## src/rtl/day10_pkg.sv

```systemverilog
// day10_pkg: FSM state type and width helper shared by the machine configurator blocks
package day10_pkg;
  typedef enum logic [1:0] {IDLE, SEARCH, EMIT} state_t;
  function automatic int width_of(input int n);
    return $clog2(n + 1);
  endfunction
endpackage

```

## src/rtl/button_subset_eval.sv

```systemverilog
// button_subset_eval: checks one candidate button subset (live, match, popcount)
module button_subset_eval #(
  parameter int NL = 10,
  parameter int NB = 13,
  parameter int LW = 4,
  parameter int BW = 4
) (
  input  logic [NB:0]      candidate,
  input  logic [NB*NL-1:0] buttons,
  input  logic [NL-1:0]    target,
  input  logic [LW-1:0]    num_lights,
  input  logic [BW-1:0]    num_buttons,
  output logic             live,
  output logic             match,
  output logic [BW-1:0]    popcount
);
  logic [NL-1:0] acc;
  logic [NL:0] mask;
  always_comb begin
    acc = '0;
    for (int b = 0; b < NB; b++) acc = candidate[b] ? acc ^ buttons[b*NL +: NL] : acc;
  end
  assign mask = ((NL+1)'(1) << num_lights) - (NL+1)'(1);
  assign live = candidate < ((NB+1)'(1) << num_buttons);
  assign match = live && (({1'b0, acc ^ target} & mask) == '0);
  assign popcount = BW'($countones(candidate[NB-1:0]));
endmodule

```

## src/rtl/configure_machine_batch.sv

```systemverilog
// configure_machine_batch: exhaustive min-press search per machine with running totals
module configure_machine_batch
  import day10_pkg::*;
#(
  parameter int MAX_NUM_LIGHTS  = 10,
  parameter int MAX_NUM_BUTTONS = 13,
  parameter int LANES           = 4,
  parameter int TOTAL_W         = 16,
  parameter int CNT_W           = 16,
  parameter int LIGHTS_W        = width_of(MAX_NUM_LIGHTS),
  parameter int BUTTONS_W       = width_of(MAX_NUM_BUTTONS)
) (
  input  logic                                     clk,
  input  logic                                     rst,
  input  logic                                     in_valid,
  output logic                                     in_ready,
  input  logic [LIGHTS_W-1:0]                      in_num_lights,
  input  logic [BUTTONS_W-1:0]                     in_num_buttons,
  input  logic [MAX_NUM_BUTTONS*MAX_NUM_LIGHTS-1:0] in_buttons,
  input  logic [MAX_NUM_LIGHTS-1:0]                in_target,
  output logic                                     out_valid,
  input  logic                                     out_ready,
  output logic                                     out_feasible,
  output logic [BUTTONS_W-1:0]                     out_min_presses,
  output logic [MAX_NUM_BUTTONS-1:0]               out_buttons_to_press,
  input  logic                                     clear_total,
  output logic [TOTAL_W-1:0]                       total_presses,
  output logic [CNT_W-1:0]                         machines_done
);
  localparam int NL = MAX_NUM_LIGHTS;
  localparam int NB = MAX_NUM_BUTTONS;
  state_t state, state_nxt;
  logic [LIGHTS_W-1:0] nl_q;
  logic [BUTTONS_W-1:0] nb_q;
  logic [NB*NL-1:0] btn_q;
  logic [NL-1:0] tgt_q;
  logic [NB:0] base;
  logic [NB:0] cand [LANES];
  logic [LANES-1:0] live, match;
  logic [BUTTONS_W-1:0] pc [LANES];
  logic any;
  logic [BUTTONS_W-1:0] lane_cnt;
  logic [NB-1:0] lane_set;
  logic [NB+1:0] nxt_base;
  logic last;
  logic [TOTAL_W:0] sum;
  assign in_ready = state == IDLE;
  assign out_valid = state == EMIT;
  for (genvar i = 0; i < LANES; i++) begin : g_lane
    assign cand[i] = base + (NB+1)'(i);
    button_subset_eval #(.NL(NL), .NB(NB), .LW(LIGHTS_W), .BW(BUTTONS_W)) u_eval (
      .candidate(cand[i]), .buttons(btn_q), .target(tgt_q), .num_lights(nl_q),
      .num_buttons(nb_q), .live(live[i]), .match(match[i]), .popcount(pc[i])
    );
  end
  // lanes are scanned in ascending candidate order, so strict-less keeps the lowest tie
  always_comb begin
    any = 1'b0;
    lane_cnt = '1;
    lane_set = '0;
    for (int i = 0; i < LANES; i++) begin
      if (live[i] && match[i] && (!any || pc[i] < lane_cnt)) begin
        any = 1'b1;
        lane_cnt = pc[i];
        lane_set = cand[i][NB-1:0];
      end
    end
  end
  assign nxt_base = {1'b0, base} + (NB+2)'(LANES);
  assign last = nxt_base >= ((NB+2)'(1) << nb_q) || (any && lane_cnt == '0);
  assign sum = {1'b0, total_presses} + (TOTAL_W+1)'(out_min_presses);
  always_comb begin
    state_nxt = state == IDLE   ? (in_valid ? SEARCH : IDLE) :
                state == SEARCH ? (last ? EMIT : SEARCH) :
                                  (out_ready ? IDLE : EMIT);
  end
  always_ff @(posedge clk) begin
    if (rst) begin
      state <= IDLE;
      out_feasible <= 1'b0;
      out_min_presses <= '1;
      out_buttons_to_press <= '0;
      total_presses <= '0;
      machines_done <= '0;
    end else begin
      state <= state_nxt;
      if (in_valid && in_ready) begin
        nl_q <= in_num_lights > LIGHTS_W'(NL) ? LIGHTS_W'(NL) : in_num_lights;
        nb_q <= in_num_buttons > BUTTONS_W'(NB) ? BUTTONS_W'(NB) : in_num_buttons;
        btn_q <= in_buttons;
        tgt_q <= in_target;
        base <= '0;
        out_feasible <= 1'b0;
        out_min_presses <= '1;
        out_buttons_to_press <= '0;
      end else if (state == SEARCH) begin
        base <= nxt_base[NB:0];
        // the found flag guards the first match even when popcount can equal all-ones
        if (any && (!out_feasible || lane_cnt < out_min_presses)) begin
          out_feasible <= 1'b1;
          out_min_presses <= lane_cnt;
          out_buttons_to_press <= lane_set;
        end
      end
      if (clear_total) begin
        total_presses <= '0;
        machines_done <= '0;
      end else if (out_valid && out_ready) begin
        machines_done <= machines_done + 1'b1;
        if (out_feasible) total_presses <= sum[TOTAL_W] ? '1 : sum[TOTAL_W-1:0];
      end
    end
  end
endmodule

```

## config.mk

```make
export PLATFORM = asap7
export DESIGN_NAME = configure_machine_batch
export DESIGN_NICKNAME = d
export VERILOG_FILES = /design/src/rtl/day10_pkg.sv /design/src/rtl/button_subset_eval.sv /design/src/rtl/configure_machine_batch.sv
export SDC_FILE = /design/constraint.sdc
export NUM_CORES = 1
export LEC_CHECK = 0
export BUFFER_PORTS_ARGS = -buffer_cell BUFx2_ASAP7_75t_R
export CORE_MARGIN = 1
export CORE_UTILIZATION = 56
export CORNER = BC
export CTS_BUF_LIST = BUFx16f_ASAP7_75t_R
export CTS_CLUSTER_DIAMETER = 25
export CTS_CLUSTER_SIZE = 40
export DETAILED_ROUTE_END_ITERATION = 7
export HOLD_SLACK_MARGIN = 8.0
export PLACE_DENSITY = 0.8
export SETUP_SLACK_MARGIN = 5.0
export SLEW_MARGIN = 30
export SYNTH_ARGS = -nofsm -noshare
export SYNTH_HDL_FRONTEND = slang
export SYNTH_SLANG_ARGS = --single-unit
```

## constraint.sdc

```tcl
# times in ps, capacitances in fF
create_clock -name clk -period 1189 [get_ports clk]
set_input_delay 237.8 -clock clk [delete_from_list [all_inputs] [get_ports clk]]
set_output_delay 237.8 -clock clk [all_outputs]
set_load 2 [all_outputs]
```

==> results of run 1 <==
==> cells by family (layout without fill, tap and decap cells) <==
kind of cell	after synthesis	count (layout)
AOI/OAI and AO/OA	310	310
and+or+nand+nor	484	484
DFF	212	212
xor gates and xnor gates	182	182
adders and majority gates	21	21
buffers and inverters	177	312
==> registers in the layout, indices dropped and copies added, names as in the netlist <==
name                  cells
base                     12
btn_q                   130
machines_done            16
nb_q                      4
nl_q                      4
out_buttons_to_press     13
out_feasible              1
out_min_presses           4
state                     2
tgt_q                    10
total_presses            16
==> routing by layer <==
metal / vias up / global-route usage
M1: 4693 / -
M2: 6435 / 0.256
M3: 769 / 0.219
M4: 124 / 0.0239
M5: 0 / 0.0253
M6: 0 / 0
M7: - / 0
==> final timing paths <==
| check | start | end | slack [ps] | cells past startpoint |
|---|---|---|---|---|
| max | base[8] | out_buttons_to_press[1] | 546 | 15 |
| max reg2reg | base[8] | out_buttons_to_press[1] | 546 | 15 |
| min | machines_done[7] | machines_done[7] | 49 | 2 |
| min reg2reg | machines_done[7] | machines_done[7] | 49 | 2 |
==> placed cells by master, fill, tap and decap left out, drive strengths merged, types with 11 or more instances in the layout <==
cell	Yosys	final
AND2	34	34
AND3	36	36
AO21	180	180
AO32	11	11
BUF	82	216
DFFHQN	212	212
FA	17	17
INV	95	95
NAND2	62	62
NOR2	245	245
OA21	42	42
OA211	16	16
OAI21	27	27
OR2	43	43
OR3	26	26
OR4	13	13
XNOR2	168	168
XOR2	14	14
==> worst reg2reg max path, stage delays in order, from the launching register on <==
cell and delay (ps):
DFFHQNx1 101, INVx1 44, FAx1 53, OR2x2 26, XNOR2x2 26, FAx1 82
FAx1 37, FAx1 24, INVx1 8, OR5x1 33, OAI21x1 18, XNOR2x2 28
OA31x2 17, OAI21x1 82, AND2x2 38, OA21x2 16
==> where the power goes <==
part | leakage, nW | switching [mW] | internal (mW)
logic | 93.0 | 0.379 | 0.503
clock network | 3.27 | 0.0923 | 0.0730
registers | 33.4 | 0.129 | 0.451
==> final cells by class <==
cell class / count / area, um^2
clock buffers: 9 / 2.89
flip-flops and latches: 212 / 61.8
repair buffers: 207 / 15.4
well taps: 132 / 3.85
inverters: 95 / 4.17
clock inverters: 1 / 0.554
multi-input cells: 997 / 109
fillers: 1656 / 123
==> metrics by stage <==
step	worst slack (ps)	util
final	546	0.617
after floorplan	665	-
after CTS	553	0.616
after global placement	564	0.605
after detailed placement	549	0.605
after global routing	528	0.617
==> out/qor.yml, run 1 <==
sta:
  fin_tns_setup_ps: 0
  holdWs_ps: 48.5
  fmaxAchievable_mhz: 1550
  period_needed_ps: 643
  rsz0062_at_grt: "no"
  hold_violations: 0
  setup_viol: 0
  relSlewSlack: 0.341
  slew_viol_final: 0
  finalCritPeriodShare: 0.541
  max_slew.worst_pin.slew_ps: 211
  clock-skew-final_ps: 7.97
setup_path:
  crit_required_ps: 1236
  cp_max_fo: 34
  startpoint_type: "register"
  critPathBufInv: 2
  critical_path_class: "reg -> reg"
  crit_path_frequent_cell: "FAx1"
  arrival_ps: 690
  max_stage_delay_ps: 101
  path_cells: "INVx1, FAx1, OR2x2, XNOR2x2, FAx1, FAx1, FAx1, INVx1, OR5x1, OAI21x1, XNOR2x2, OA31x2, OAI21x1, AND2x2, OA21x2"
  cp_slowest_cell: "DFFHQNx1"
  critPathCaptureType: "register"
  cp_top_family: "adder cells"
clock_network:
  cts.sinks: 212
  postCtsHoldBufs: 0
  cts_made_buffers: 9
  clk_pin_slew_ps: 28
  cts_tree: "done"
  cts-htree-levels: 1
  clockBufferDepth: 3
  clk_latency_ps: 56
  post_cts_resized: 0
  post-cts-setup-buffers: 0
  cts_root_buffer: "BUFx16f"
routing:
  wl_m4_um: 380
  top_layer_used: "M5"
  wl_per_cell_um: 2.22
  wl_m3_um: 1760
  detailedRoute.firstPassIterationCount: 4
  drt-m2-wl_um: 1380
  totalWireLength_um: 3670
  detail-route-antenna-nets: 0
  num_vias: 12021
  drt_iter0_markers: 281
  vias_per_cell: 7.27
  drc_errors: 0
yosys:
  yosys.area_share.simple: 0.240
  synth.largest_area_cell: "DFFHQNx1"
  yosysMostFrequentCell: "NOR2x1"
  synth_async_sr_flop_share: 0
  synth_fa_ha_area_frac: 0.0219
  synth_compound_area_frac: 0.172
  synth_cell_types: 44
  ys_warn_count: 1
  ys_seq_elements: 212
  ys_top_cells_by_area: "DFFHQNx1, NOR2x1, XNOR2x2, AO21x1, XNOR2x1"
  synth_cells: 1386
  synth_seq_area_share: 0.339
  synth_top_flop_cell: "DFFHQNx1"
  synth_xor_area_frac: 0.163
  netlist.area_leader.share: 0.339
  netlist_area_um2: 183
  syn_avg_cell_area_um2: 0.132
  syn-num-nets: 1556
  synth_comb_area_leader: "simple AND/OR/NAND/NOR gates"
  synth_top_cells_by_count: "NOR2x1, DFFHQNx1, AO21x1, XNOR2x2, INVx1"
floorplanning:
  io_pins: 205
  rows: 66
  die-width_um: 20.1
  core-area_um2: 320
  initial_core_util: 0.570
  die-area_um2: 402
  die_y_um: 20.1
grt:
  grt_usage: 0.108
  grt_start_max_net_pins: 144
  grt.overflow.total: 0
  grt_pass1_wl_um: 5680
  grt_pass1_vias: 11139
pwr:
  total_leakage_power_nw: 130
  p_total_mw: 1.63
  peakVddDrop_v: 0.00237
  power_density_nw_per_um2: 8230
place:
  hpwl_um: 2880
  place_inst: 1642
  io_buffers: 204
  placed_area_um2: 194
  place.gp.congestion: 0.553
flow_run:
  cap_viol_max_count: 0
finish:
  fin_area_um2: 198
  n_antenna_cell: 0
  layout-drive-gt1-share: 0.338
  finalNetCount: 1692
  area_delta_synth_final_pct: 8.27
  fin_cells: 1653
status:
  run_status: "completed"
worst_hold_path:
  hold_class: "reg -> reg"
Power figures use the tool's default switching activity.
==> inputs of run 2 (changes only) <==
ABC_AREA = 1   (was default)
CORE_UTILIZATION = 54   (was 56)
PLACE_DENSITY = 0.79   (was 0.8)
clock period = 550 ps   (was 1189 ps; I/O delays follow)
==> run 2 against run 1 <==
Compared with the run above:
- clock skew fell by 1.7 ps
- maximum frequency up 25%
- register-to-register slack got worse by 510 ps
- design area increased by 29%
- sequential power grew 78%
- hold slack got worse by 4.3 ps
- synthesized cell count grew 32%
- flip-flop and latch count did not move
- combinational power increased by 93%
- setup slack worse by 510 ps
- via count is 25% higher
- highest routed layer unchanged
- count of clock-buffer cells in the layout stayed put
==> out/qor.yml, run 2 <==
grt:
  grt_use_m4: 0.0219  # -0.00199
  grt_pass1_vias: 14237  # +28%
  grt_pass1_wl_um: 7480  # +32%
  grt.m2_usage: 0.254  # -0.00209
  grt.overflow.total: 0  # unchanged
  grt_usage: 0.110  # +0.00261
  grt_start_max_net_pins: 64  # -56%
  m3_usage: 0.240  # +0.0211
  grt.busiest_layer: "M2"
finish:
  n_antenna_cell: 0  # unchanged
  final_common_cell: "NOR2x1"
  seq_area_um2: 61.8  # unchanged
  reg.largest.list: "btn_q: 130 flops, machines_done: 16 flops, total_presses: 16 flops"
  fin_area_um2: 255  # +29%
  regMostFlops: "btn_q"
  multiInputGateArea_um2: 160  # +46%
  area_delta_synth_final_pct: 7.73
  layout-drive-gt1-share: 0.356  # +0.0178
  fillers: 2197  # +33%
  finalNetCount: 2167  # +28%
  mostFrequentLayoutCells: "NOR2x1, XOR2x2, DFFHQNx1, BUFx2, INVx1"
  largest_register_ffs: 130  # unchanged
worst_hold_path:
  hold_class: "reg -> reg"
  min-delay-start: "nl_q[1]"
  min_to: "nl_q[1]"
  min_delay_path_depth: 1  # -1
floorplanning:
  io_pins: 205  # unchanged
  die-width_um: 22.9  # +14%
  initial_core_util: 0.544  # -0.0254
  rows: 77  # +17%
  die_y_um: 22.9  # +14%
  die-area_um2: 526  # +31%
  core-area_um2: 434  # +36%
clock_network:
  cts_tree: "done"
  cts.sinks: 212  # unchanged
  clk_pin_slew_ps: 25  # -3 ps
  cts_root_buffer: "BUFx16f"
  post-cts-setup-buffers: 0  # unchanged
  clk_latency_ps: 56  # about the same
  cts_made_buffers: 9  # unchanged
  postCtsHoldBufs: 0  # unchanged
  cts-htree-levels: 1  # unchanged
  clockBufferDepth: 3  # unchanged
  post_cts_resized: 0  # unchanged
yosys:
  netlist.area_leader.share: 0.261  # -0.0772
  synth_cells: 1825  # +32%
  ys_seq_elements: 212  # unchanged
  ys_warn_count: 1  # unchanged
  syn-num-nets: 1995  # +28%
  synth_seq_area_share: 0.261  # -0.0772
  netlist_area_um2: 237  # +30%
  synth_top_flop_cell: "DFFHQNx1"
  yosysMostFrequentCell: "NOR2x1"
  synth_async_sr_flop_share: 0  # unchanged
  synth.largest_area_cell: "DFFHQNx1"
  synth_top_cells_by_count: "NOR2x1, XOR2x2, DFFHQNx1, INVx1, AO21x1"
  syn_avg_cell_area_um2: 0.130  # -1.6%
  synth_cell_types: 41  # -6.8%
  ys_top_cells_by_area: "DFFHQNx1, XOR2x2, NOR2x1, AO21x1, NAND2x1"
sta:
  holdWs_ps: 44.2  # -4.31 ps
  relSlewSlack: 0.454  # +0.112
  rsz0062_at_grt: "no"
  fmaxAchievable_mhz: 1940  # +25%
  finalCritPeriodShare: 0.936  # +0.395
  fin_tns_setup_ps: 0  # unchanged
  slew_viol_final: 0  # unchanged
  max_slew.worst_pin.slew_ps: 175  # -35.9 ps
  hold_violations: 0  # unchanged
  clock-skew-final_ps: 6.28  # -1.69 ps
  setup_viol: 0  # unchanged
  period_needed_ps: 515  # -129 ps
setup_path:
  crit_path_frequent_cell: "FAx1"
  r2r_cells: 15  # unchanged
  max_stage_delay_ps: 73  # -28 ps
  cp_slowest_cell: "FAx1"
  startpoint_type: "register"
  crit_start: "base[4]"
  r2r_end: "out_buttons_to_press[7]"
  cp_max_fo: 16  # -53%
  critical_path_class: "reg -> reg"
  rrSetupSlack_ps: 35  # -510 ps
  arrival_ps: 560  # -130 ps
  path_cells: "FAx1, NAND2x1, XNOR2x2, INVx1, FAx1, BUFx3, FAx1, FAx1, AOI21x1, OAI21x1, OAI21x1, AOI21x1, OAI21x1, NOR2x1, NOR2x2"
  timing.rr.start: "base[4]"
  crit_required_ps: 595  # -641 ps
  critPathCaptureType: "register"
place:
  hpwl_um: 3990  # +39%
  io_buffers: 204  # unchanged
  place.gp.congestion: 0.612  # +10%
  placed_area_um2: 251  # +30%
pwr:
  internal_power_mw: 1.85  # +80%
  clockPowerShare: 0.116  # +0.014
  total_leakage_power_nw: 177  # +36%
  pwr-share-comb: 0.551  # +0.009
  seq_power_share: 0.333  # -0.024
  switching_power_mw: 1.23  # +110%
  power_density_nw_per_um2: 12100  # +47%
  swShare: 0.399  # +0.0308
  p_total_mw: 3.08  # +89%
  peakVddDrop_v: 0.00428  # +81%
routing:
  totalWireLength_um: 4900  # +33%
  wl_m3_um: 2520  # +43%
  drc_errors: 0  # unchanged
  wl_m4_um: 397  # +4.5%
  detailedRoute.firstPassIterationCount: 3  # -1
  drt_iter0_markers: 322  # +15%
  num_vias: 15034  # +25%
  vias_per_cell: 6.99  # -3.8%
  drt-m2-wl_um: 1860  # +34%
  wl_per_cell_um: 2.28  # +2.6%
  detail-route-antenna-nets: 0  # unchanged
status:
  run_status: "completed"
flow_run:
  cap_viol_max_count: 0  # unchanged
-- run 2: cell families after synthesis --
family	after synthesis	share of synthesized area
AO/OA/AOI/OAI	341	0.147
XOR/XNOR	369	0.253
adder cells (fa/ha/maj)	19	0.0158
buffers and inverters	252	0.0643
flip-flops	212	0.261
AND/OR/NAND/NOR	632	0.259
-- run 2: how the worst max path moves through the flow --
| stage | end | slack [ps] | cells after the start |
|---|---|---|---|
| after detailed placement | out_buttons_to_press[7] | 41 | 15 |
| final | out_buttons_to_press[7] | 35 | 15 |
| after floorplan | out_buttons_to_press[10] | 13 | 17 |
| after global placement | out_buttons_to_press[10] | 52 | 16 |
| after CTS | out_buttons_to_press[7] | 41 | 15 |
| after global routing | out_buttons_to_press[7] | 19 | 15 |
-- run 2: through the flow --
stage	util	instances	worst slack (ps)
2_1_floorplan	-	1825	12.8
4_1_cts	0.586	2150	41.1
5_1_grt	0.586	2150	18.8
3_5_place_dp	0.579	2140	41.0
6_report	0.586	2150	35.3
3_3_place_gp	0.579	2140	51.6
-- run 2: worst max-delay path: cells and delay by family (launching register included) --
| kind | cells | cell delay [ps] |
|---|---|---|
| xor gates and xnor gates | 1 | 30 |
| adders and majority gates | 4 | 188 |
| and+or+nand+nor | 3 | 58 |
| AOI/OAI and AO/OA | 5 | 121 |
| DFF | 1 | 60 |
| buffers and inverters | 2 | 41 |
-- run 2: cell type report --
| type | count | area share |
|---|---|---|
| clock inverters | 1 | 0.00217 |
| flip-flops and latches | 212 | 0.243 |
| well taps | 154 | 0.0176 |
| inverters | 183 | 0.0321 |
| repair buffers | 230 | 0.0678 |
| clock buffers | 9 | 0.0113 |
| multi-input cells | 1361 | 0.626 |
-- run 2: routing by layer --
layer | part of all wire | vias to the layer above
M2 | 0.38 | 8200
M4 | 0.081 | 144
M7 | 0 | -
M1 | - | 5961
M5 | 0.026 | 0
M3 | 0.51 | 729
M6 | 0 | 0
-- run 2: power by group through the flow --
stage	registers, mW	logic [mW]	clock network (mW)
CTS	1.03	1.70	0.361
detailed placement	1.05	1.69	0
floorplan	1.01	1.58	0
global placement	1.05	1.68	0
finish	1.03	1.70	0.357
global route	1.04	1.76	0.375
==> inputs of run 3 (changes only) <==
CORE_MARGIN = default   (was 1)
REMOVE_ABC_BUFFERS = 1   (was default)
SKIP_CTS_REPAIR_TIMING = 1   (was default)
==> run 3 against run 2 <==
Compared with the run above:
- clock power is essentially flat
- hold slack lost 0.51 ps
- via count shrank 1.4%
- routed wire length shrank 5.5%
- setup slack lost 7.7 ps
- flip-flop and latch count is the same
- maximum frequency shrank 1.5%
- design area is essentially flat
- register-to-register slack lost 8 ps
- critical endpoint is now out_buttons_to_press[0]
- largest power group unchanged
==> out/qor.yml, run 3 (synthesis results as in run 2) <==
finish:
  largest_register_ffs: 130  # unchanged
  reg.largest.list: "btn_q: 130 flops, machines_done: 16 flops, total_presses: 16 flops"
  finalNetCount: 2166  # -0.046%
  final_common_cell: "NOR2x1"
  mostFrequentLayoutCells: "NOR2x1, XOR2x2, DFFHQNx1, BUFx2, INVx1"
  n_antenna_cell: 0  # unchanged
  layout-drive-gt1-share: 0.355  # about the same
  area_delta_synth_final_pct: 7.74  # about the same
  regMostFlops: "btn_q"
setup_path:
  critPathCaptureType: "register"
  startpoint_type: "register"
  critical_path_class: "reg -> reg"
  r2r_end: "out_buttons_to_press[0]"
  crit_end: "out_buttons_to_press[0]"
  cp_top_family: "adder cells"
  path_cells: "BUFx3, INVx1, FAx1, AND2x2, INVx1, FAx1, FAx1, NAND3x1, AOI21x1, NAND2x1, NAND3x1, OAI21x1, AOI21x1, AND2x2, NOR2x1"
  max_stage_delay_ps: 84  # +11 ps
  cp_max_fo: 18  # +2
  timing.rr.start: "base[12]"
  rrSetupSlack_ps: 28  # -8 ps
  r2r_cells: 15  # unchanged
  crit_required_ps: 595  # about the same
  crit_start: "base[12]"
  cp_slowest_cell: "DFFHQNx1"
  crit_path_frequent_cell: "FAx1"
  worstSetupPathDepth: 15  # unchanged
  critPathBufInv: 3  # +1
  arrival_ps: 568  # +8 ps
sta:
  max_slew.worst_pin.slew_ps: 151  # -23.6 ps
  hold_violations: 0  # unchanged
  clock-skew-final_ps: 7.08  # +0.792 ps
  finalCritPeriodShare: 0.950  # +0.0141
  slew_viol_final: 0  # unchanged
  fmaxAchievable_mhz: 1910  # -1.5%
  relSlewSlack: 0.527  # +0.0736
  period_needed_ps: 522  # +7.75 ps
  fin_tns_setup_ps: 0  # unchanged
  rsz0062_at_grt: "no"
  setup_viol: 0  # unchanged
worst_hold_path:
  hold_class: "reg -> reg"
floorplanning:
  initial_core_util: 0.544  # unchanged
  die-area_um2: 526  # unchanged
  core-area_um2: 434  # unchanged
  rows: 77  # unchanged
  io_pins: 205  # unchanged
  die-width_um: 22.9  # unchanged
  die_y_um: 22.9  # unchanged
routing:
  wl_m4_um: 425  # +7.1%
  detail-route-antenna-nets: 0  # unchanged
  totalWireLength_um: 4630  # -5.5%
  wl_per_cell_um: 2.15  # -5.4%
  detailedRoute.firstPassIterationCount: 4  # +1
  wl_m3_um: 2370  # -6.0%
  num_vias: 14818  # -1.4%
  drc_errors: 0  # unchanged
  drt-m2-wl_um: 1740  # -6.1%
  drt_iter0_markers: 303  # -5.9%
  vias_per_cell: 6.90  # -1.4%
grt:
  grt_pass1_wl_um: 7170  # -4.2%
  grt.overflow.total: 0  # unchanged
  grt_usage: 0.104  # -0.00605
  grt_pass1_vias: 14266  # +0.20%
  grt_start_max_net_pins: 62  # -3.1%
status:
  run_status: "completed"
flow_run:
  cap_viol_max_count: 0  # unchanged
clock_network:
  cts-htree-levels: 1  # unchanged
  cts_made_buffers: 9  # unchanged
  cts_root_buffer: "BUFx16f"
  cts_tree: "done"
  clockBufferDepth: 3  # unchanged
  cts.sinks: 212  # unchanged
  clk_latency_ps: 55  # about the same
  clk_pin_slew_ps: 25  # about the same
place:
  io_buffers: 204  # unchanged
  place.gp.congestion: 0.580  # -5.1%
  hpwl_um: 3740  # -6.5%
pwr:
  p_total_mw: 3.07  # -0.44%
  total_leakage_power_nw: 177  # about the same
  peakVddDrop_v: 0.00484  # +13%
  power_density_nw_per_um2: 12000  # -0.45%
[run 3: changes by cell type in the layout (fill, tap and decap cells not counted), sizes merged]
cell / delta
BUF: -1
[run 3: per-stage QoR]
step / cells / cell area, um^2 / hold slack, ps / setup slack, ps / utilization
floorplan: 1756 / 229 / 41.1 / -560 / -
global placement: 2137 / 251 / 43.0 / 3.76 / 0.578
detailed placement: 2137 / 251 / 43.5 / -4.49 / 0.578
CTS: 2147 / 255 / 43.6 / -6.23 / 0.586
global route: 2149 / 255 / 45.9 / 8.30 / 0.586
finish: 2149 / 255 / 43.7 / 27.5 / 0.586
[run 3: worst min path at each step]
stage | from | endpoint | slack, ps | depth (start not counted)
floorplan | nl_q[1] | nl_q[1] | 41 | 1
global placement | nl_q[1] | nl_q[1] | 43 | 1
detailed placement | nl_q[1] | nl_q[1] | 43 | 1
CTS | nl_q[1] | nl_q[1] | 44 | 1
global route | nl_q[1] | nl_q[1] | 46 | 1
finish | nl_q[1] | nl_q[1] | 44 | 1
[run 3: final cells by class]
type | count | area (um^2)
fillers | 2197 | 180
inverters | 183 | 8.18
clock inverters | 1 | 0.554
multi-input cells | 1361 | 160
clock buffers | 9 | 2.89
flip-flops and latches | 212 | 61.8
repair buffers | 229 | 17.3
well taps | 154 | 4.49
[run 3: power by group]
group	switching [mW]	total [mW]	internal, mW	leakage [nW]
combinational	0.844	1.70	0.851	140
sequential	0.175	1.02	0.841	33.5
clock	0.199	0.357	0.158	3.27
[run 3: layer usage]
metal  vias up  track usage  part of all wire
M7           -            0                 0
M6           0            0                 0
M5           0       0.0143             0.021
M4         101       0.0188             0.092
M3         704        0.225              0.51
M2        8066        0.245              0.38
M1        5947            -                 -
